Note: the PDK is modified. The flow below ran on ASAP7 with modified .lib files, in which the cells' delays, pin capacitances and power were randomly rescaled. The results are therefore not those of the original ASAP7. The other PDK files (.lef, .gds, wire RC) are unchanged.

$ cat src/rtl/dmem_arbiter.sv
// dmem_arbiter: shares the single data-memory port between the CPU MEM stage
// and a DMA/debug-loader port. The CPU normally wins. A wait counter bounds
// DMA starvation by forcing one DMA slot, stalling the CPU for that cycle.
// Read data from the 1-cycle synchronous memory is steered back to whichever
// requester issued the read.
module dmem_arbiter #(
  parameter int ADDR_WIDTH = 12,
  parameter int WORD_WIDTH = 16,
  parameter int MAX_WAIT   = 8,
  parameter int CNT_WIDTH  = 4
) (
  input  logic                  clock,
  input  logic                  reset,
  input  logic                  in_cpu_rd_en,
  input  logic [ADDR_WIDTH-1:0] in_cpu_rd_addr,
  input  logic                  in_cpu_wr_en,
  input  logic [ADDR_WIDTH-1:0] in_cpu_wr_addr,
  input  logic [WORD_WIDTH-1:0] in_cpu_wr_word,
  output logic                  out_cpu_stall,
  output logic [WORD_WIDTH-1:0] out_cpu_rd_word,
  input  logic                  in_dma_req,
  input  logic                  in_dma_we,
  input  logic [ADDR_WIDTH-1:0] in_dma_addr,
  input  logic [WORD_WIDTH-1:0] in_dma_wr_word,
  output logic                  out_dma_gnt,
  output logic                  out_dma_rd_valid,
  output logic [WORD_WIDTH-1:0] out_dma_rd_word,
  output logic [ADDR_WIDTH-1:0] out_mem_rd_addr,
  output logic [ADDR_WIDTH-1:0] out_mem_wr_addr,
  output logic [WORD_WIDTH-1:0] out_mem_wr_word,
  output logic                  out_mem_write_en,
  input  logic [WORD_WIDTH-1:0] in_mem_rd_word
);

  localparam logic [CNT_WIDTH-1:0] CntSat   = {CNT_WIDTH{1'b1}};
  localparam logic [CNT_WIDTH-1:0] CntForce = CNT_WIDTH'(MAX_WAIT - 1);

  logic                 cpuAct;
  logic                 dmaWin;
  logic                 cpuWin;
  logic [CNT_WIDTH-1:0] waitCnt_q, waitCnt_d;
  logic                 forceDma_q, forceDma_d;
  logic                 rdOwner_q, rdOwner_d;
  logic                 dmaRdValid_q, dmaRdValid_d;

  // Decide who owns the memory port this cycle; a pending forced slot beats the CPU.
  always_comb begin
    cpuAct        = in_cpu_rd_en | in_cpu_wr_en;
    dmaWin        = in_dma_req & (forceDma_q | ~cpuAct);
    cpuWin        = cpuAct & ~dmaWin;
    out_dma_gnt   = dmaWin;
    out_cpu_stall = cpuAct & dmaWin;
  end

  // Steer the memory port from the owner; idle and stalled cycles never write.
  always_comb begin
    out_mem_rd_addr  = in_cpu_rd_addr;
    out_mem_wr_addr  = in_cpu_wr_addr;
    out_mem_wr_word  = in_cpu_wr_word;
    out_mem_write_en = 1'b0;
    if (dmaWin) begin
      out_mem_rd_addr  = in_dma_addr;
      out_mem_wr_addr  = in_dma_addr;
      out_mem_wr_word  = in_dma_wr_word;
      out_mem_write_en = in_dma_we;
    end else if (cpuWin) begin
      out_mem_write_en = in_cpu_wr_en;
    end
  end

  // Next-state for starvation tracking and read-return routing.
  always_comb begin
    waitCnt_d    = '0;
    forceDma_d   = forceDma_q;
    rdOwner_d    = rdOwner_q;
    dmaRdValid_d = dmaWin & ~in_dma_we;
    if (in_dma_req && !dmaWin) begin
      waitCnt_d = (waitCnt_q == CntSat) ? waitCnt_q : waitCnt_q + 1'b1;
    end
    if (dmaWin) begin
      forceDma_d = 1'b0;
    end else if (in_dma_req && waitCnt_q == CntForce) begin
      forceDma_d = 1'b1;
    end
    if (dmaWin && !in_dma_we) begin
      rdOwner_d = 1'b1;
    end else if (cpuWin && in_cpu_rd_en) begin
      rdOwner_d = 1'b0;
    end
  end

  // State registers; async active-low reset drops any in-flight DMA read valid.
  always_ff @(posedge clock or negedge reset) begin
    if (!reset) begin
      waitCnt_q    <= '0;
      forceDma_q   <= 1'b0;
      rdOwner_q    <= 1'b0;
      dmaRdValid_q <= 1'b0;
    end else begin
      waitCnt_q    <= waitCnt_d;
      forceDma_q   <= forceDma_d;
      rdOwner_q    <= rdOwner_d;
      dmaRdValid_q <= dmaRdValid_d;
    end
  end

  // Read data returns to the requester that issued the read; the CPU copy is
  // blanked while the DMA owns the returning word.
  always_comb begin
    out_dma_rd_word  = in_mem_rd_word;
    out_dma_rd_valid = dmaRdValid_q;
    out_cpu_rd_word  = rdOwner_q ? '0 : in_mem_rd_word;
  end

endmodule

$ cat config.mk
export PLATFORM = asap7
export DESIGN_NAME = dmem_arbiter
export DESIGN_NICKNAME = d
export VERILOG_FILES = /design/src/rtl/dmem_arbiter.sv
export SDC_FILE = /design/constraint.sdc
export NUM_CORES = 1
export LEC_CHECK = 0
export ABC_AREA = 0
export BUFFER_PORTS_ARGS = -buffer_cell BUFx2_ASAP7_75t_R
export CORE_MARGIN = 2.5
export CORE_UTILIZATION = 25
export CORNER = TC
export DETAILED_ROUTE_END_ITERATION = 12
export GPL_ROUTABILITY_DRIVEN = 0
export PLACE_DENSITY = 0.63
export SYNTH_ARGS = -nofsm -noshare
export SYNTH_HDL_FRONTEND = slang
export SYNTH_SLANG_ARGS = --single-unit
export TC_NLDM_LIB_FILES = /design/modified/asap7sc7p5t_AO_RVT_TT_nldm_211120.lib /design/modified/asap7sc7p5t_INVBUF_RVT_TT_nldm_220122.lib /design/modified/asap7sc7p5t_OA_RVT_TT_nldm_211120.lib /design/modified/asap7sc7p5t_SIMPLE_RVT_TT_nldm_211120.lib /design/modified/asap7sc7p5t_SEQ_RVT_TT_nldm_220123.lib
export TNS_END_PERCENT = 5
$ cat constraint.sdc
# times in ps, capacitances in fF
create_clock -name clock -period 544 [get_ports clock]
set_input_delay 0 -clock clock [delete_from_list [all_inputs] [get_ports clock]]
set_output_delay 0 -clock clock [all_outputs]
set_load 0.5 [all_outputs]
$ cat asap7_excerpts/config.mk
# Excerpt of asap7/config.mk
# The design's config.mk overrides what is set with ?=.
export DONT_USE_CELLS          = *x1p*_ASAP7* *xp*_ASAP7*
export DONT_USE_CELLS          += SDF* ICG*
export PLACE_DENSITY ?= 0.60
export MIN_ROUTING_LAYER       ?= M2
export MIN_CLK_ROUTING_LAYER   ?= M4
export MAX_ROUTING_LAYER       ?= M7
$ cat asap7_excerpts/tech.lef
# Excerpt of asap7/lef/asap7_tech_1x_201209.lef
LAYER M1
  TYPE ROUTING ;
  DIRECTION VERTICAL ;
  PITCH 0.036 ;
  WIDTH 0.018 ;
END M1
LAYER M2
  TYPE ROUTING ;
  DIRECTION HORIZONTAL ;
  WIDTH 0.018 ;
  PITCH 0.045 0.036 ;
END M2
LAYER M3
  TYPE ROUTING ;
  DIRECTION VERTICAL ;
  PITCH 0.036 ;
  WIDTH 0.018 ;
END M3
LAYER M4
  TYPE ROUTING ;
  DIRECTION HORIZONTAL ;
  PITCH 0.048 ;
  WIDTH 0.024 ;
END M4
LAYER M5
  TYPE ROUTING ;
  DIRECTION VERTICAL ;
  PITCH 0.048 ;
  WIDTH 0.024 ;
END M5
LAYER M6
  TYPE ROUTING ;
  DIRECTION HORIZONTAL ;
  PITCH 0.064 ;
  WIDTH 0.032 ;
END M6
LAYER M7
  TYPE ROUTING ;
  DIRECTION VERTICAL ;
  PITCH 0.064 ;
  WIDTH 0.032 ;
  TYPE ROUTING ;
  DIRECTION VERTICAL ;
END M7
# Excerpt of asap7/lef/asap7sc7p5t_28_R_1x_220121a.lef
SITE asap7sc7p5t
  CLASS CORE ;
  SIZE 0.054 BY 0.270 ;
END asap7sc7p5t
$ cat asap7_excerpts/setRC.tcl
# Excerpt of asap7/setRC.tcl
# kohm/um and fF/um, for estimates until the routed wires are extracted.
set_layer_rc -layer M2 -resistance 4.62311E-02 -capacitance 1.84542E-01
set_layer_rc -layer M3 -resistance 3.63251E-02 -capacitance 1.53955E-01
set_layer_rc -layer M4 -resistance 2.03083E-02 -capacitance 1.89434E-01
set_layer_rc -layer M5 -resistance 1.93005E-02 -capacitance 1.71593E-01
set_layer_rc -layer M6 -resistance 1.18619E-02 -capacitance 1.76146E-01
set_layer_rc -layer M7 -resistance 1.25311E-02 -capacitance 1.47030E-01
set_wire_rc -signal -resistance 3.23151E-02 -capacitance 1.73323E-01
set_wire_rc -clock -resistance 5.13971E-02 -capacitance 1.44549E-01
$ cat asap7_excerpts/modified/cells.lib
/* modified .lib: these are not the original PDK's values */
/* An excerpt, not the whole library; the values are the modified ones that the flow read. Cells:
   for some kinds of gate, the type with the most instances after synthesis of run 1. Some cells of
   the worst setup path after layout of run 1 are included. Delay tables are given for some arcs of
   that path, cut to the rows and columns near its slews and loads. Of an arc's conditions, only
   those that set its delay on the path are kept. Further tables are examples, with their first few
   index points only. All files have the units and conditions of the first. Everything else is left
   out. */
/* /design/modified/asap7sc7p5t_AO_RVT_TT_nldm_211120.lib (modified) */
library (asap7sc7p5t_AO_RVT_TT_nldm_211120) {
  delay_model : table_lookup;
  capacitive_load_unit (1,ff);
  leakage_power_unit : "1pW";
  time_unit : "1ps";
  voltage_unit : "1V";
  nom_voltage : 0.7;
  lu_table_template (delay_template_7x7_x1) {
    variable_1 : input_net_transition;
    variable_2 : total_output_net_capacitance;
  }
  power_lut_template (power_template_7x7_x1) {
    variable_1 : input_transition_time;
    variable_2 : total_output_net_capacitance;
  }
  cell (AO21x1_ASAP7_75t_R) {
    area : 0.08748;
    leakage_power () {
      value : 75.2265;
    }
    pin (Y) {
      direction : output;
      function : "(A1 * A2) + (B)";
      internal_power () {
        related_pin : "B";
        when : "(!A1 * !A2)";
        rise_power (power_template_7x7_x1) {
          index_1 ("5, 10, 20");
          index_2 ("0.72, 1.44");
          values ( \
            "0.108147, 0.112485", \
            "0.103696, 0.107789", \
            "0.0993345, 0.102784" \
          );
        }
      }
    }
    pin (A1) {
      direction : input;
      capacitance : 0.578266;
    }
    pin (A2) {
      direction : input;
      capacitance : 0.592821;
    }
    pin (B) {
      direction : input;
      capacitance : 0.593566;
    }
  }
  cell (AO21x2_ASAP7_75t_R) {
    area : 0.10206;
    pin (Y) {
      direction : output;
      function : "(A1 * A2) + (B)";
      timing () {
        related_pin : "A2";
        timing_sense : positive_unate;
        timing_type : combinational;
        cell_rise (delay_template_7x7_x1) {
          index_1 ("20, 40, 80, 160");
          index_2 ("1.44, 2.88");
          values ( \
            "31.591, 36.3085", \
            "38.3915, 43.103", \
            "47.3381, 52.1343", \
            "59.29, 64.3752" \
          );
        }
      }
    }
    pin (A1) {
      direction : input;
      capacitance : 0.578593;
    }
    pin (A2) {
      direction : input;
      capacitance : 0.594672;
    }
    pin (B) {
      direction : input;
      capacitance : 0.595344;
    }
  }
}
/* /design/modified/asap7sc7p5t_INVBUF_RVT_TT_nldm_220122.lib (modified) */
library (asap7sc7p5t_INVBUF_RVT_TT_nldm_211120) {
  lu_table_template (delay_template_7x7_x1) {
    variable_1 : input_net_transition;
    variable_2 : total_output_net_capacitance;
  }
  cell (BUFx2_ASAP7_75t_R) {
    area : 0.0729;
    leakage_power () {
      value : 66.8487;
    }
    pin (Y) {
      direction : output;
      function : "A";
      timing () {
        related_pin : "A";
        timing_sense : positive_unate;
        timing_type : combinational;
        cell_rise (delay_template_7x7_x1) {
          index_1 ("5, 10, 20");
          index_2 ("1.44, 2.88");
          values ( \
            "22.1094, 26.4382", \
            "24.4303, 28.6681", \
            "28.6479, 32.9143" \
          );
        }
      }
    }
    pin (A) {
      direction : input;
      capacitance : 0.780047;
    }
  }
  cell (BUFx6f_ASAP7_75t_R) {
    area : 0.1458;
    pin (Y) {
      direction : output;
      function : "A";
      timing () {
        related_pin : "A";
        timing_sense : positive_unate;
        timing_type : combinational;
        cell_rise (delay_template_7x7_x1) {
          index_1 ("80, 160, 320");
          index_2 ("23.04, 46.08");
          values ( \
            "59.9279, 79.9404", \
            "72.1137, 92.0312", \
            "88.2417, 108.051" \
          );
        }
      }
    }
    pin (A) {
      direction : input;
      capacitance : 1.75619;
    }
  }
  cell (INVx1_ASAP7_75t_R) {
    area : 0.04374;
    leakage_power () {
      value : 21.4867;
    }
    pin (Y) {
      direction : output;
      function : "!A";
      timing () {
        related_pin : "A";
        timing_sense : negative_unate;
        timing_type : combinational;
        cell_rise (delay_template_7x7_x1) {
          index_1 ("5, 10, 20");
          index_2 ("0.72, 1.44, 2.88");
          values ( \
            "8.63394, 12.3016, 19.4694", \
            "10.8742, 14.5199, 21.6411", \
            "14.4915, 19.0857, 26.4558" \
          );
        }
      }
    }
    pin (A) {
      direction : input;
      capacitance : 0.712917;
    }
  }
}
/* /design/modified/asap7sc7p5t_OA_RVT_TT_nldm_211120.lib (modified) */
library (asap7sc7p5t_OA_RVT_TT_nldm_211120) {
  lu_table_template (delay_template_7x7_x1) {
    variable_1 : input_net_transition;
    variable_2 : total_output_net_capacitance;
  }
  cell (OAI21x1_ASAP7_75t_R) {
    area : 0.11664;
    pin (Y) {
      direction : output;
      function : "(!A1 * !A2) + (!B)";
      timing () {
        related_pin : "B";
        timing_sense : negative_unate;
        timing_type : combinational;
        when : "(!A1 * A2)";
        cell_fall (delay_template_7x7_x1) {
          index_1 ("80, 160, 320");
          index_2 ("2.88, 5.76");
          values ( \
            "50.4631, 69.1317", \
            "65.9609, 91.1556", \
            "86.3113, 119.702" \
          );
        }
      }
    }
    pin (A1) {
      direction : input;
      capacitance : 1.44612;
    }
    pin (A2) {
      direction : input;
      capacitance : 1.23825;
    }
    pin (B) {
      direction : input;
      capacitance : 1.6259;
    }
  }
  cell (OAI22x1_ASAP7_75t_R) {
    area : 0.1458;
    leakage_power () {
      value : 103.807;
    }
    pin (Y) {
      direction : output;
      function : "(!A1 * !A2) + (!B1 * !B2)";
    }
    pin (A1) {
      direction : input;
      capacitance : 1.39135;
    }
    pin (A2) {
      direction : input;
      capacitance : 1.57066;
    }
    pin (B1) {
      direction : input;
      capacitance : 1.27237;
    }
    pin (B2) {
      direction : input;
      capacitance : 1.45833;
    }
  }
}
/* /design/modified/asap7sc7p5t_SIMPLE_RVT_TT_nldm_211120.lib (modified) */
library (asap7sc7p5t_SIMPLE_RVT_TT_nldm_211120) {
  lu_table_template (delay_template_7x7_x1) {
    variable_1 : input_net_transition;
    variable_2 : total_output_net_capacitance;
  }
  power_lut_template (power_template_7x7_x1) {
    variable_1 : input_transition_time;
    variable_2 : total_output_net_capacitance;
  }
  cell (AND3x1_ASAP7_75t_R) {
    area : 0.08748;
    leakage_power () {
      value : 45.342;
    }
    pin (Y) {
      direction : output;
      function : "(A * B * C)";
      timing () {
        related_pin : "A";
        timing_sense : positive_unate;
        timing_type : combinational;
        cell_rise (delay_template_7x7_x1) {
          index_1 ("5, 10");
          index_2 ("0.72, 1.44");
          values ( \
            "24.3126, 28.511", \
            "25.7509, 30.0019" \
          );
        }
      }
      internal_power () {
        related_pin : "C";
        rise_power (power_template_7x7_x1) {
          index_1 ("5, 10, 20");
          index_2 ("0.72, 1.44, 2.88");
          values ( \
            "0.0932653, 0.0973337, 0.101706", \
            "0.0901984, 0.0940803, 0.0984793", \
            "0.0856769, 0.089199, 0.0913841" \
          );
        }
      }
    }
    pin (A) {
      direction : input;
      capacitance : 0.678218;
    }
    pin (B) {
      direction : input;
      capacitance : 0.635967;
    }
    pin (C) {
      direction : input;
      capacitance : 0.635133;
    }
  }
  cell (NAND2x1_ASAP7_75t_R) {
    area : 0.08748;
    leakage_power () {
      value : 38.3189;
    }
    pin (Y) {
      direction : output;
      function : "(!A) + (!B)";
    }
    pin (A) {
      direction : input;
      capacitance : 1.32685;
    }
    pin (B) {
      direction : input;
      capacitance : 1.32704;
    }
  }
  cell (NAND2x2_ASAP7_75t_R) {
    area : 0.1458;
    pin (Y) {
      direction : output;
      function : "(!A) + (!B)";
      timing () {
        related_pin : "B";
        timing_sense : negative_unate;
        timing_type : combinational;
        cell_rise (delay_template_7x7_x1) {
          index_1 ("40, 80, 160");
          index_2 ("5.76, 11.52");
          values ( \
            "56.5543, 78.9822", \
            "76.9099, 105.285", \
            "105.708, 145.558" \
          );
        }
      }
    }
    pin (A) {
      direction : input;
      capacitance : 2.57555;
    }
    pin (B) {
      direction : input;
      capacitance : 2.73296;
    }
  }
  cell (NOR2x1_ASAP7_75t_R) {
    area : 0.08748;
    leakage_power () {
      value : 59.9058;
    }
    pin (Y) {
      direction : output;
      function : "(!A * !B)";
      timing () {
        related_pin : "A";
        timing_sense : negative_unate;
        timing_type : combinational;
        cell_rise (delay_template_7x7_x1) {
          index_1 ("5, 10");
          index_2 ("0.72, 1.44, 2.88");
          values ( \
            "12.9146, 16.8187, 24.5098", \
            "15.0069, 18.9418, 26.6729" \
          );
        }
      }
    }
    pin (A) {
      direction : input;
      capacitance : 1.39189;
    }
    pin (B) {
      direction : input;
      capacitance : 1.41388;
    }
  }
  cell (OR3x1_ASAP7_75t_R) {
    area : 0.08748;
    leakage_power () {
      value : 40.5025;
    }
    pin (Y) {
      direction : output;
      function : "(A) + (B) + (C)";
      timing () {
        related_pin : "A";
        timing_sense : positive_unate;
        timing_type : combinational;
        cell_rise (delay_template_7x7_x1) {
          index_1 ("5, 10");
          index_2 ("0.72, 1.44");
          values ( \
            "21.8197, 26.8386", \
            "24.5679, 29.5772" \
          );
        }
      }
    }
    pin (A) {
      direction : input;
      capacitance : 0.810367;
    }
    pin (B) {
      direction : input;
      capacitance : 0.757695;
    }
    pin (C) {
      direction : input;
      capacitance : 0.758087;
    }
  }
  cell (TIEHIx1_ASAP7_75t_R) {
    area : 0.04374;
    leakage_power () {
      value : 0.403343;
    }
    pin (H) {
      direction : output;
      function : "1";
    }
  }
}
/* /design/modified/asap7sc7p5t_SEQ_RVT_TT_nldm_220123.lib (modified) */
library (asap7sc7p5t_SEQ_RVT_TT_nldm_220123) {
  lu_table_template (delay_template_7x7) {
    variable_1 : input_net_transition;
    variable_2 : total_output_net_capacitance;
  }
  power_lut_template (passive_power_template_7x1) {
    variable_1 : input_transition_time;
  }
  cell (DFFASRHQNx1_ASAP7_75t_R) {
    area : 0.37908;
    leakage_power () {
      value : 245.272;
    }
    pin (QN) {
      direction : output;
      function : "IQN";
      timing () {
        related_pin : "CLK";
        timing_sense : non_unate;
        timing_type : rising_edge;
        cell_rise (delay_template_7x7) {
          index_1 ("20, 40");
          index_2 ("2.88, 5.76, 11.52");
          values ( \
            "99.5333, 119.56, 154.064", \
            "107.449, 127.481, 161.951" \
          );
        }
      }
    }
    pin (CLK) {
      direction : input;
      capacitance : 0.59714;
      internal_power () {
        when : "(!D * !RESETN * !SETN * !QN)";
        rise_power (passive_power_template_7x1) {
          index_1 ("5, 10, 20");
          values ( \
            "0.218951, 0.216569, 0.212567" \
          );
        }
      }
    }
    pin (D) {
      direction : input;
      capacitance : 0.724566;
    }
    pin (RESETN) {
      direction : input;
      capacitance : 0.954329;
    }
    pin (SETN) {
      direction : input;
      capacitance : 1.39249;
    }
    ff (IQN,IQNN) {
      clear : "!SETN";
      clocked_on : "CLK";
      next_state : "!D";
      preset : "!RESETN";
    }
  }
}
Results with the modified .lib:
; ---- The excerpt's cells in the synthesized netlist of run 1
[synth_cell_usage]
columns = cell_type, n, total_area_um2
row1 = AO21x1, 38, 3.324
row2 = AND3x1, 28, 2.449
row3 = BUFx2, 25, 1.822
row4 = DFFASRHQNx1, 7, 2.654
row5 = INVx1, 7, 0.306
row6 = OAI22x1, 2, 0.292
row7 = OAI21x1, 2, 0.233
row8 = AO21x2, 2, 0.204
row9 = NAND2x1, 2, 0.175
row10 = OR3x1, 2, 0.175
row11 = BUFx6f, 1, 0.146
row12 = NAND2x2, 1, 0.146
row13 = NOR2x1, 1, 0.087
row14 = TIEHIx1, 1, 0.044
row15 = types not in the excerpt (9), 28, 2.726
row16 = total, 147, 14.784

; ---- Slew, load and delay along the final worst setup path of run 1
; With extracted wires. A load is pins plus wire; the timer also models wire resistance, so a delay can differ from the table's value at that load.
[layout_launch]
path_type = reg-to-output
launch_clock_arrival_ps = 53.4
[layout_path_arcs]
columns = cell_type, pins, edge_in_out, input_wire_delay_ps, input_slew_ps, load_cap_fF, cell_delay_ps
row1 = DFFASRHQNx1, CLK -> QN, rise -> rise, 0.0, 22.3, 5.47, 118.3
row2 = OAI21x1, B -> Y, rise -> fall, 0.4, 88.6, 3.72, 57.7
row3 = NAND2x2, B -> Y, fall -> rise, 0.2, 68.9, 8.67, 84.2
row4 = BUFx6f, A -> Y, rise -> rise, 1.4, 105.2, 26.16, 59.8
row5 = AO21x2, A2 -> Y, rise -> rise, 11.8, 72.4, 0.94, 44.0
row6 = BUFx2, A -> Y, rise -> rise, 0.1, 14.6, 0.92, 24.8
[layout_path_end]
t_arrival_ps = 456.1
t_required_ps = 544.0
slack_ps = 87.9

Results with the modified .lib:
==> results.md, run 1 <==
- The shortest clock period the worst path allows after layout is 456.1 ps.
- The upper clock frequency limit is 2192 MHz.
- The final number of hold-violating endpoints came to 0.
- Setup violations remaining at the end of the flow were counted as 0.
- Entering global routing, the biggest net connects 37 pins.
- Adding up every negative setup slack in the final design gives 0 ps.
- The total overflow left after global routing is 0.
- After detailed routing, the average wire length per cell comes to 2.447 um.
- The length of the first detailed-routing pass in iterations is 4.
- For this design, the sink count on the clock tree is 7.
- The clock-pin slew on the worst setup and hold paths is 22 ps.
- The width of the die is 12.69 um.
- Cells with a size suffix above 1 make up 66.45% of the layout.
- The TritonCTS clock tree is done.
- Compared with the post-synthesis result, the final layout area differs by 86.69%.
- The proportion of synthesized flip-flops having asynchronous set or reset is 100.0%.
- The count of different cell masters after synthesis is 23.
- The sort of element at the end of the critical path is an output port.
- Sorting the synthesized cells by area gives the leading types as AO21x1, DFFASRHQNx1, AND3x1, BUFx2, AND2x2.
- The remaining max-slew budget at the tightest pin is 45.66%.
- For this run, the leading register cell type out of synthesis is DFFASRHQNx1.
- The wire length of the first global-routing pass is 1242 um.
- Each instance of the synthesized netlist takes up on average 0.1006 sq um.
- The count of boundary I/O pins is 166.
- STA classifies the critical path startpoint as a flop.
- The critical path is of the flop to output port type.
- Combinational logic burns 67.7% of the power.
- The count of buffers from port buffering is 165.
- Max-cap violations in this run came to 0.
- At the later pin of the worst-skew pair, clock insertion delay measures 54 ps.
- The signal arrival time at the worst endpoint is 456 ps.
- The highest ir drop seen on vdd is 0.0006319 V.
- The top cell type's share of synthesized area is 22.49%.
- The floorplan step defined a die boundary enclosing 161.0 sq um.
- Setup repair after global routing left no endpoint under its margin.
- The starting utilization of the core area is 26.63%.
- The tightest min-delay check is of the input pin to flop type.
- The cell count after synthesis came out at 147.
- The routed layout has 2074 vias.
- The wire-length estimate of the detail-placed layout is 776.8 um.
- The mapped netlist covers 14.78 sq um.
- Power spread over the standard cell area amounts to 2695 nW/um^2.
- The core occupancy in the finished layout is 49.72%.
- The count of inserted antenna diode cells is 0.
- In the routed design, unresolved DRC markers number 0.
- The maximum buffer depth of the clock tree is 2.
- At the pin with the least slew margin, the transition time is 173.9 ps.
- The run finished with clean final reports.
- CTS placed an instance of BUFx2 at the clock tree root.
- The fraction of the yosys area taken by sequential cells is 17.95%.
- The internal power is 0.04762 mW.
- Net switching is 35.97% of the power.
- The net switching power figure is 0.02675 mW.
- The maximum fanout along the worst path is 36.
- The detail route stage leaves a number of antenna-violating nets equal to 0.
- Using the TritonRoute via totals, the vias-per-cell ratio works out to 5.793.
- For the worst setup path, the data required time is 544 ps.
- The die is 12.69 um tall.
- The share of total power in sequential cells is 12.7%.
- The number of max-slew violations in the final report is 0.
- The via count of the first global-routing pass is 2058.
- The number of buffers inserted by post-CTS setup repair is 0.
- The synthesized design contains 7 register bits.
- The leakage power is 11.66 nW.
- For this block, the routed nets add up to 876 um of wire.
- The largest area contributor in the netlist is AO21x1.
- The clock power share is 19.6%.
- The number of fill cells is 334.
- The count of yosys warnings during synthesis is 1.
- The count of nets after finishing is 395.
- The standard-cell row count is 27.
- The core region is 55.51 sq um.
- The final critical path takes up 83.85% of the cycle.
- The number of H-tree levels is 1.
- In the global route stage, overall resource usage came out at 6.225%.
- The number of clock buffers inserted by TritonCTS is 3.
- The detailed router's first-iteration violation count is 63.
- Across the routed clock network, the largest skew measured is 3.692 ps.
-- flip-flops by register name (all words and copies together) (netlist names) --
register	cells
forceDma_q	1
out_dma_rd_valid	1
rdOwner_q	1
waitCnt_q	4
-- layout by cell type, fill, tap and decap left out --
cell type / instances
AOI21x1: 2
NOR2x1: 1
AOI211x1: 1
AO21x2: 2
NAND2x2: 1
OA211x2: 2
TIEHIx1: 7
AO32x1: 1
AO21x1: 38
BUFx6f: 1
OR3x1: 2
BUFx2: 175
OAI22x1: 2
NAND2x1: 2
AND3x1: 28
DFFASRHQNx1: 7
OR2x2: 1
OA21x2: 2
OAI21x1: 2
AND4x1: 1
BUFx3: 2
AND2x2: 16
INVx1: 8
-- final cells by class --
class                           instances  area, sq um  share of cell area, %
Timing Repair Buffer                  175        12.86                  46.59
Multi-Input combinational cell        104        9.637                  34.92
Sequential cell                         7        2.654                  9.614
Tap cell                               54        1.575                  5.705
Inverter                                7       0.3062                  1.109
Tie cell                                7       0.3062                  1.109
Clock buffer                            3       0.2187                 0.7924
Clock inverter                          1      0.04374                 0.1585
-- per-stage QoR --
stage	hold slack (ps)	setup slack (ps)	std cells	cell area (sq um)	total power [mW]
3_3_place_gp	-2.439	159.0	347	26.83	0.05944
3_5_place_dp	-2.328	153.3	347	26.83	0.05954
2_1_floorplan	-30.05	212.0	153	15.05	0.02957
4_1_cts	10.37	89.14	358	27.60	0.07534
5_1_grt	12.12	66.19	358	27.60	0.07781
6_report	12.23	87.86	358	27.60	0.07438
-- logic make-up (layout without fill, tap and decap cells) --
logic type,Yosys count,after routing,share of synthesized area [%]
simple gates,52,52,31.26
flops,7,7,17.95
buf+inv,35,186,16.57
other cells,1,7,0.2959
compound gates,52,52,33.93
-- worst max-delay path, stage by stage, from the launching register on --
cell	delay, ps
DFFASRHQNx1	118
OAI21x1	58
NAND2x2	84
BUFx6f	60
AO21x2	44
BUFx2	25
-- cell usage after synthesis, types with 2 or more instances --
cell type,count
INVx1,7
BUFx2,25
OAI22x1,2
AO21x2,2
AND3x1,28
AO21x1,38
AOI21x1,2
OA211x2,2
OR3x1,2
OA21x2,2
DFFASRHQNx1,7
NAND2x1,2
BUFx3,2
AND2x2,16
OAI21x1,2
-- repair_timing --
item | CTS | global route
gates resized for setup | 0 | 0
hold endpoints to repair | 9 | 0
hold buffers | 7 | 0
-- worst paths after layout --
kind | from | to | slack (ps) | cells past startpoint
setup reg to reg | forceDma_q | rdOwner_q | 199 | 4
hold / removal | in_cpu_wr_en | waitCnt_q[2] | 12 | 3
setup / recovery | forceDma_q | out_mem_wr_word[6] | 88 | 5
min in group asynchronous | reset | waitCnt_q[1] | 23 | 5
max in group asynchronous | reset | waitCnt_q[2] | 493 | 5
hold reg to reg | waitCnt_q[3] | waitCnt_q[3] | 105 | 1
-- per-layer routing --
metal  global-route usage [%]  share of wire [%]  routed length [um]  vias to the layer above
M7                          0                  0                   0                        -
M6                          0                  0                   0                        0
M5                      4.709                 13                 110                        0
M4                      9.868                 30                 264                       72
M3                      7.840                 28                 245                      212
M2                      9.701                 29                 255                      988
M1                          -                  -                   -                      802
-- power by group through the flow --
stage / registers, mW / logic, mW / clock network, mW
final: 0.00941 / 0.0504 / 0.0146
after CTS: 0.00943 / 0.0511 / 0.0149
after detailed placement: 0.00966 / 0.0499 / 0
after floorplan: 0.00921 / 0.0204 / 0
after global placement: 0.00966 / 0.0498 / 0
after global routing: 0.00949 / 0.0531 / 0.0152
Note: power is estimated with default switching activity, not from simulation.
==> run 2, diff against run 1 <==
- clock period: 544 -> 450 ps (I/O delays scaled with it)
Results with the modified .lib:
==> run 2 against run 1 <==
  * Routed wire length decreased by 3.2%
  * Clock-buffer cell count stayed put
  * First-iteration DRC count fell by 25%
  * Sequential power rose by 20%
  * Worst hold slack better by 0.051 ps
  * Clock power rose by 19%
  * Flip-flop and latch count did not move
  * Utilization up 0.29 points
==> results.md, run 2 (synthesis gave the netlist of run 1 again) <==
- The proportion of power drawn by combinational gates is 68.0% (+0.3 points).
- The number of antenna-violating nets in the routed design came to 0 (unchanged).
- The standard-cell row count is 27 (unchanged).
- The leakage power is 11.78 nW (+0.97%).
- The critical path required time was 450 ps (-94 ps).
- The reg-to-reg critical path endpoint is rdOwner_q.
- The worst path needs 416.8 ps of the cycle, external delays included.
- The width of the die came to 12.69 um (unchanged).
- The global routing usage summed across all routing layers came to 6.023% (-0.20 points).
- The remaining max-slew budget at the tightest pin is 46.24% (+0.58 points).
- The signal arrival time at the worst endpoint is 417 ps (-39 ps).
- The setup slack of the worst register-to-register path is 96 ps (-103 ps).
- The worst hold path begins at in_cpu_wr_en.
- The die footprint came to 161.0 sq um (unchanged).
- The setup slack after layout is 33.21 ps (-54.65 ps).
- The cell area power density is 3231 nW/um^2 (+20%).
- The register with the highest flop count is waitCnt_q.
- The post-place setup slack came to 103.7 ps (-49.57 ps).
- The total area of multi-input combinational cells is 9.637 sq um (unchanged).
- The upper clock frequency limit is 2399 MHz.
- The leading cell type in the layout, fill and taps excluded is BUFx2.
- The clock power share is 19.4% (-0.2 points).
- The die span in y is 12.69 um (unchanged).
- The worst path uses 92.62% of the clock period.
- The residual overflow from global routing was 0 (unchanged).
- The sum of net half-perimeters after detailed placement was 777.6 um (+0.10%).
- The clock-pin slew on the worst setup and hold paths is 23 ps (about the same).
- The count of boundary I/O pins was 166 (unchanged).
- The run finished with clean final reports.
- The clock net sink count is 7 (unchanged).
- The TritonCTS clock tree is done.
- The library cells used most frequently in the layout, excluding fill and tap cells, are BUFx2, AO21x1, AND3x1.
- The net switching power figure was 0.03186 mW (+19%).
- The startpoint type of the worst setup path is a flop.
- The via count of the first global-routing pass was 2022 (-1.7%).
- The start-to-end type of the worst setup path is flop to output port.
- The via-per-instance ratio is 5.558 (-4.1%).
- The number of setup violations in the final report is 0 (unchanged).
- The switching power as a share of total power is 35.52% (-0.45 points).
- The worst clock skew is 3.816 ps (+0.1241 ps).
- The count of buffers from port buffering came to 165 (unchanged).
- The share of total power in sequential cells was 12.6% (about the same).
- The placeable core region was 55.51 sq um (unchanged).
- The detailed router's first-iteration violation count is 47 (-25%).
- The count of nets after finishing is 397 (+0.51%).
- The flip-flop count of the largest register, all copies and words added is 4 (unchanged).
- The internal power came to 0.05783 mW (+21%).
- The count of inserted antenna diode cells is 0 (unchanged).
- The length of the first detailed-routing pass in iterations came to 2 (-2).
- The core occupancy in the finished layout was 50.01% (+0.29 points).
- The starting utilization of the core area is 26.63% (unchanged).
- The maximum number of pins on one net before global-route repair was 37 (unchanged).
- The number of clock buffers inserted by TritonCTS is 3 (unchanged).
- The setup total negative slack was 0 ps (unchanged).
- The wire length of the first global-routing pass is 1185 um (-4.6%).
- The number of buffers inserted by post-CTS setup repair is 0 (unchanged).
- The per-cell routed wire length is 2.356 um (-3.7%).
- The maximum fanout along the worst path was 36 (unchanged).
- The number of H-tree levels is 1 (unchanged).
- The final total power is 0.08969 mW (+21%).
- The register area is 2.654 sq um (unchanged).
- The tree is rooted in a BUFx2.
- The non-filler instance count after layout is 360 (+0.56%).
- The via count of the routed design is 2001 (-3.5%).
- The fraction of final layout cells with drive strength greater than 1 is 66.67% (+0.22 points).
- The capture endpoint of the worst hold path is waitCnt_q[2].
- The highest ir drop seen on vdd is 0.0006785 V (+7.4%).
- The worst-margin pin slew is 172.0 ps (-1.857 ps).
- STA classifies the critical path endpoint as an output port.
- The number of max-slew violations in the final report is 0 (unchanged).
- The number of cells traversed by the worst register-to-register path came to 5 (+1).
- The final-layout worst hold slack is 12.28 ps (+0.05090 ps).
- The maximum buffer depth of the clock tree came to 2 (unchanged).
- The worst register-to-register path begins at forceDma_q.
- The area of placed instances is 26.91 sq um (+0.33%).
- The final number of hold-violating endpoints is 0 (unchanged).
- The final instance area is 27.76 sq um (+0.58%).
- The total wire length is 848 um (-3.2%).
- Setup repair after global routing left no endpoint under its margin.
- The total DRC errors in the routed layout was 0 (unchanged).
- The number of maximum-capacitance constraint violations is 0 (unchanged).
- The worst hold path belongs to the class input pin to flop.
- The number of fill cells is 354 (+6.0%).
- The number of cells in the design after placement was 348 (+0.29%).
- Relative to the synthesized area, the layout overhead comes to 87.77%.
- The number of cells on the worst hold path is 3 (unchanged).
- The clock insertion delay at the later pin of the skew report is 54 ps (about the same).
[run 2: worst max path at each step]
stage,slack [ps],endpoint,start
global route,12,out_mem_wr_word[6],forceDma_q
detailed placement,104,out_mem_wr_word[6],forceDma_q
floorplan,118,out_mem_wr_word[6],forceDma_q
finish,33,out_mem_rd_addr[9],forceDma_q
global placement,107,out_mem_wr_word[6],forceDma_q
CTS,37,out_mem_wr_word[6],forceDma_q
[run 2: metal layers]
metal	wire length [um]	share of wire, %	up-vias	GRT usage (%)
M7	0	0	-	0
M6	0	0	0	0
M5	101	12	0	4.559
M4	263	31	75	9.648
M3	237	28	217	7.748
M2	245	29	903	9.112
M1	-	-	806	-
[run 2: area by class of cell]
| class | count | area share [%] |
|---|---|---|
| flip-flops and latches | 7 | 9.559 |
| repair buffers | 177 | 46.90 |
| inverters | 7 | 1.103 |
| tie cells | 7 | 1.103 |
| multi-input cells | 104 | 34.72 |
| clock buffers | 3 | 0.7878 |
| clock inverters | 1 | 0.1576 |
| well taps | 54 | 5.672 |
[run 2: power by group through the flow]
| stage | Sequential [mW] | Clock [mW] | Combinational, mW |
|---|---|---|---|
| 2_1_floorplan | 0.0111 | 0 | 0.0246 |
| 3_3_place_gp | 0.0117 | 0 | 0.0603 |
| 3_5_place_dp | 0.0116 | 0 | 0.0604 |
| 4_1_cts | 0.0114 | 0.0177 | 0.0620 |
| 5_1_grt | 0.0114 | 0.0186 | 0.0643 |
| 6_report | 0.0113 | 0.0174 | 0.0610 |
[run 2: what timing repair did]
item	CTS	global route
hold buffers	8	0
resized for setup	0	0
setup endpoints to repair	0	0
endpoints found under the hold margin	11	0
[run 2: worst max-delay path, cell delays in order, from the launching register on]
cell and delay, ps:
DFFASRHQNx1 119, OAI21x1 58, NAND2x2 53, BUFx6f 52, AO21x1 39, BUFx2 26
==> run 3, diff against run 2 <==
- ABC_AREA: 0 -> not set
- BUFFER_PORTS_ARGS: -buffer_cell BUFx2_ASAP7_75t_R -> -buffer_cell BUFx4_ASAP7_75t_R
Results with the modified .lib:
==> run 3 against run 2 <==
  * Power is 22% higher
  * Global-route usage is 0.30 points higher
  * Routed wire length is 3.2% higher
  * Via count is 1.4% lower
  * Final area is 16% higher
  * Non-clock buffer count is 3 lower
  * Setup slack worse by 14 ps
  * Register-to-register slack better by 37 ps
  * Sequential share of layout area is 1.4 points lower
  * Critical path depth stayed put
==> results.md, run 3 (synthesis gave the netlist of run 1 again) <==
- The flow ran to the end, and the final reports show no timing, DRC or antenna violations.
- The family with the most delay on the worst path is flip-flops.
- The residual overflow from global routing is 0 (unchanged).
- The placeable core region is 55.51 sq um (unchanged).
- The signal arrival time at the worst endpoint came to 430 ps (+14 ps).
- The number of clock buffers inserted by TritonCTS is 3 (unchanged).
- The sum of net half-perimeters after detailed placement is 792.9 um (+2.0%).
- The upper clock frequency limit was 2323 MHz (-3.2%).
- The post-place setup slack is 58.61 ps (-45.08 ps).
- In the layout the commonest cells are BUFx4, AO21x1, AND3x1.
- The clock-pin slew on the worst setup and hold paths is 24 ps (about the same).
- The buffer and inverter count on the worst path is 2 (unchanged).
- The TritonCTS clock tree is done.
- The setup slack of the worst register-to-register path is 133 ps (+37 ps).
- The clock power share is 16.1% (-3.3 points).
- The net switching power figure is 0.03202 mW (+0.52%).
- The internal power came to 0.07779 mW (+35%).
- The via count of the first global-routing pass came to 2020 (-0.099%).
- The leakage power is 15.83 nW (+34%).
- The remaining max-slew budget at the tightest pin was 45.31% (-0.93 points).
- The die footprint is 161.0 sq um (unchanged).
- In this run the worst hold path is classified as input pin to async pin.
- The length of the first detailed-routing pass in iterations is 2 (unchanged).
- The share of the cycle needed by the critical path after routing is 95.67% (+3.0 points).
- From synthesis to final layout, the design area changed by 118.7%.
- Setup repair after global routing left no endpoint under its margin.
- The via-per-instance ratio came to 5.524 (-0.62%).
- The number of H-tree levels is 1 (unchanged).
- The cell area power density was 3396 nW/um^2 (+5.1%).
- The worst clock skew is 3.349 ps (-0.4674 ps).
- The sort of element at the end of the critical path is an output port.
- The total DRC errors in the routed layout came to 0 (unchanged).
- waitCnt_q holds more flip-flops than any other register.
- The switching power as a share of total power is 29.15% (-6.4 points).
- The final total power was 0.1098 mW (+22%).
- The number of gates resized after CTS is 0 (unchanged).
- The final-layout worst hold slack is 4.463 ps (-7.815 ps).
- The setup path with the least slack is of type flop to output port.
- The number of max-slew violations in the final report came to 0 (unchanged).
- The fraction of final layout cells with drive strength greater than 1 is 66.34% (-0.33 points).
- The shortest clock period the worst path allows after layout is 430.5 ps (+13.70 ps).
- The count of nets after finishing was 394 (-0.76%).
- The number of maximum-capacitance constraint violations came to 0 (unchanged).
- The setup slack after layout was 19.51 ps (-13.70 ps).
- The number of antenna-violating nets in the routed design is 0 (unchanged).
- The critical path required time is 450 ps (about the same).
- The width of the die is 12.69 um (unchanged).
- The detailed router's first-iteration violation count came to 71 (+51%).
- The standard-cell row count is 27 (unchanged).
- The maximum single-stage delay on the critical path is 118 ps (about the same).
- For this design, the slowest cell found on the critical path is DFFASRHQNx1.
- The starting utilization of the core area came to 26.63% (unchanged).
- The library cell used most frequently in the layout, excluding fill and tap cells, is BUFx4.
- The setup total negative slack is 0 ps (unchanged).
- The clock insertion delay at the later pin of the skew report is 54 ps (about the same).
- The final number of hold-violating endpoints is 0 (unchanged).
- The via count of the routed design is 1972 (-1.4%).
- The maximum fanout along the worst path is 38 (+5.6%).
- The flip-flop count of the largest register, all copies and words added is 4 (unchanged).
- The worst-margin pin slew is 175.0 ps (+2.978 ps).
- The maximum number of pins on one net before global-route repair is 39 (+5.4%).
- The core occupancy in the finished layout is 58.26% (+8.2 points).
- The tree is rooted in a BUFx2.
- The startpoint type of the worst setup path is a flop.
- The per-cell routed wire length is 2.451 um (+4.1%).
- The highest ir drop seen on vdd is 0.0008358 V (+23%).
- The total wire length is 875 um (+3.2%).
- The maximum buffer depth of the clock tree is 2 (unchanged).
- The die span in y is 12.69 um (unchanged).
- The count of boundary I/O pins came to 166 (unchanged).
- The global routing usage summed across all routing layers is 6.326% (+0.30 points).
- Walking the worst path, the cells encountered are OAI21x1 -> NAND2x2 -> BUFx6f -> AO21x1 -> BUFx4.
- The wire length of the first global-routing pass was 1255 um (+5.9%).
- The clock net sink count came to 7 (unchanged).
- The count of buffers from port buffering is 165 (unchanged).
- The number of setup violations in the final report is 0 (unchanged).
- The share of total power in sequential cells is 10.3% (-2.3 points).
- The proportion of power drawn by combinational gates is 73.6% (+5.6 points).
- The count of inserted antenna diode cells is 0 (unchanged).
-- run 3: cell types whose count changed in the layout (fill, tap and decap cells not counted) --
cell and delta:
BUFx2 -167, BUFx3 -1, BUFx4 +165
-- run 3: path summary, 6_finish.rpt --
check / from / end / cells past startpoint
min in group clock: in_dma_req / forceDma_q / 2
max: forceDma_q / out_mem_wr_addr[1] / 5
min reg2reg: waitCnt_q[3] / waitCnt_q[3] / 1
max reg2reg: waitCnt_q[1] / forceDma_q / 3
min: reset / out_dma_rd_valid / 4
max in group asynchronous: reset / waitCnt_q[0] / 4
-- run 3: power groups by stage --
| stage | Sequential (mW) | Clock, mW | Combinational (mW) |
|---|---|---|---|
| final | 0.0113 | 0.0176 | 0.0808 |
| after global routing | 0.0114 | 0.0190 | 0.0844 |
| after CTS | 0.0114 | 0.0179 | 0.0818 |
| after detailed placement | 0.0117 | 0 | 0.0806 |
| after global placement | 0.0117 | 0 | 0.0806 |
| after floorplan | 0.0111 | 0 | 0.0246 |
-- run 3: metrics by stage --
step	instance area, sq um	instances
detailed placement	31.55	346
finish	32.34	357
global route	32.34	357
global placement	31.55	346
floorplan	15.05	153
CTS	32.27	356
-- run 3: metal layers --
metal / vias up / routed length [um] / share of wire (%) / global-route usage [%]
M7: - / 0 / 0 / 0
M3: 223 / 252 / 29 / 8.190
M1: 800 / - / - / -
M5: 2 / 97 / 11 / 4.385
M6: 0 / 0 / 0 / 0
M4: 64 / 273 / 31 / 9.868
M2: 883 / 251 / 29 / 10.08
-- run 3: worst register-to-register path: stages (launching register included) --
cell	delay, ps
DFFASRHQNx1	119
OR3x1	81
OR2x2	56
OAI22x1	30
-- run 3: layout make-up --
| cell class | instances | area (sq um) |
|---|---|---|
| multi-input combinational | 104 | 9.637 |
| fill | 323 | 23.17 |
| timing repair buffer | 174 | 17.60 |
| tap | 54 | 1.575 |
| sequential | 7 | 2.654 |
| inverter | 7 | 0.3062 |
| tie | 7 | 0.3062 |
| clock inverter | 1 | 0.04374 |
| clock buffer | 3 | 0.2187 |
-- run 3: repair_timing --
action / in CTS / in global routing
setup buffers: 1 / 0
setup endpoints to repair: 38 / 0
hold buffers: 5 / 1
hold endpoints to repair: 9 / 1
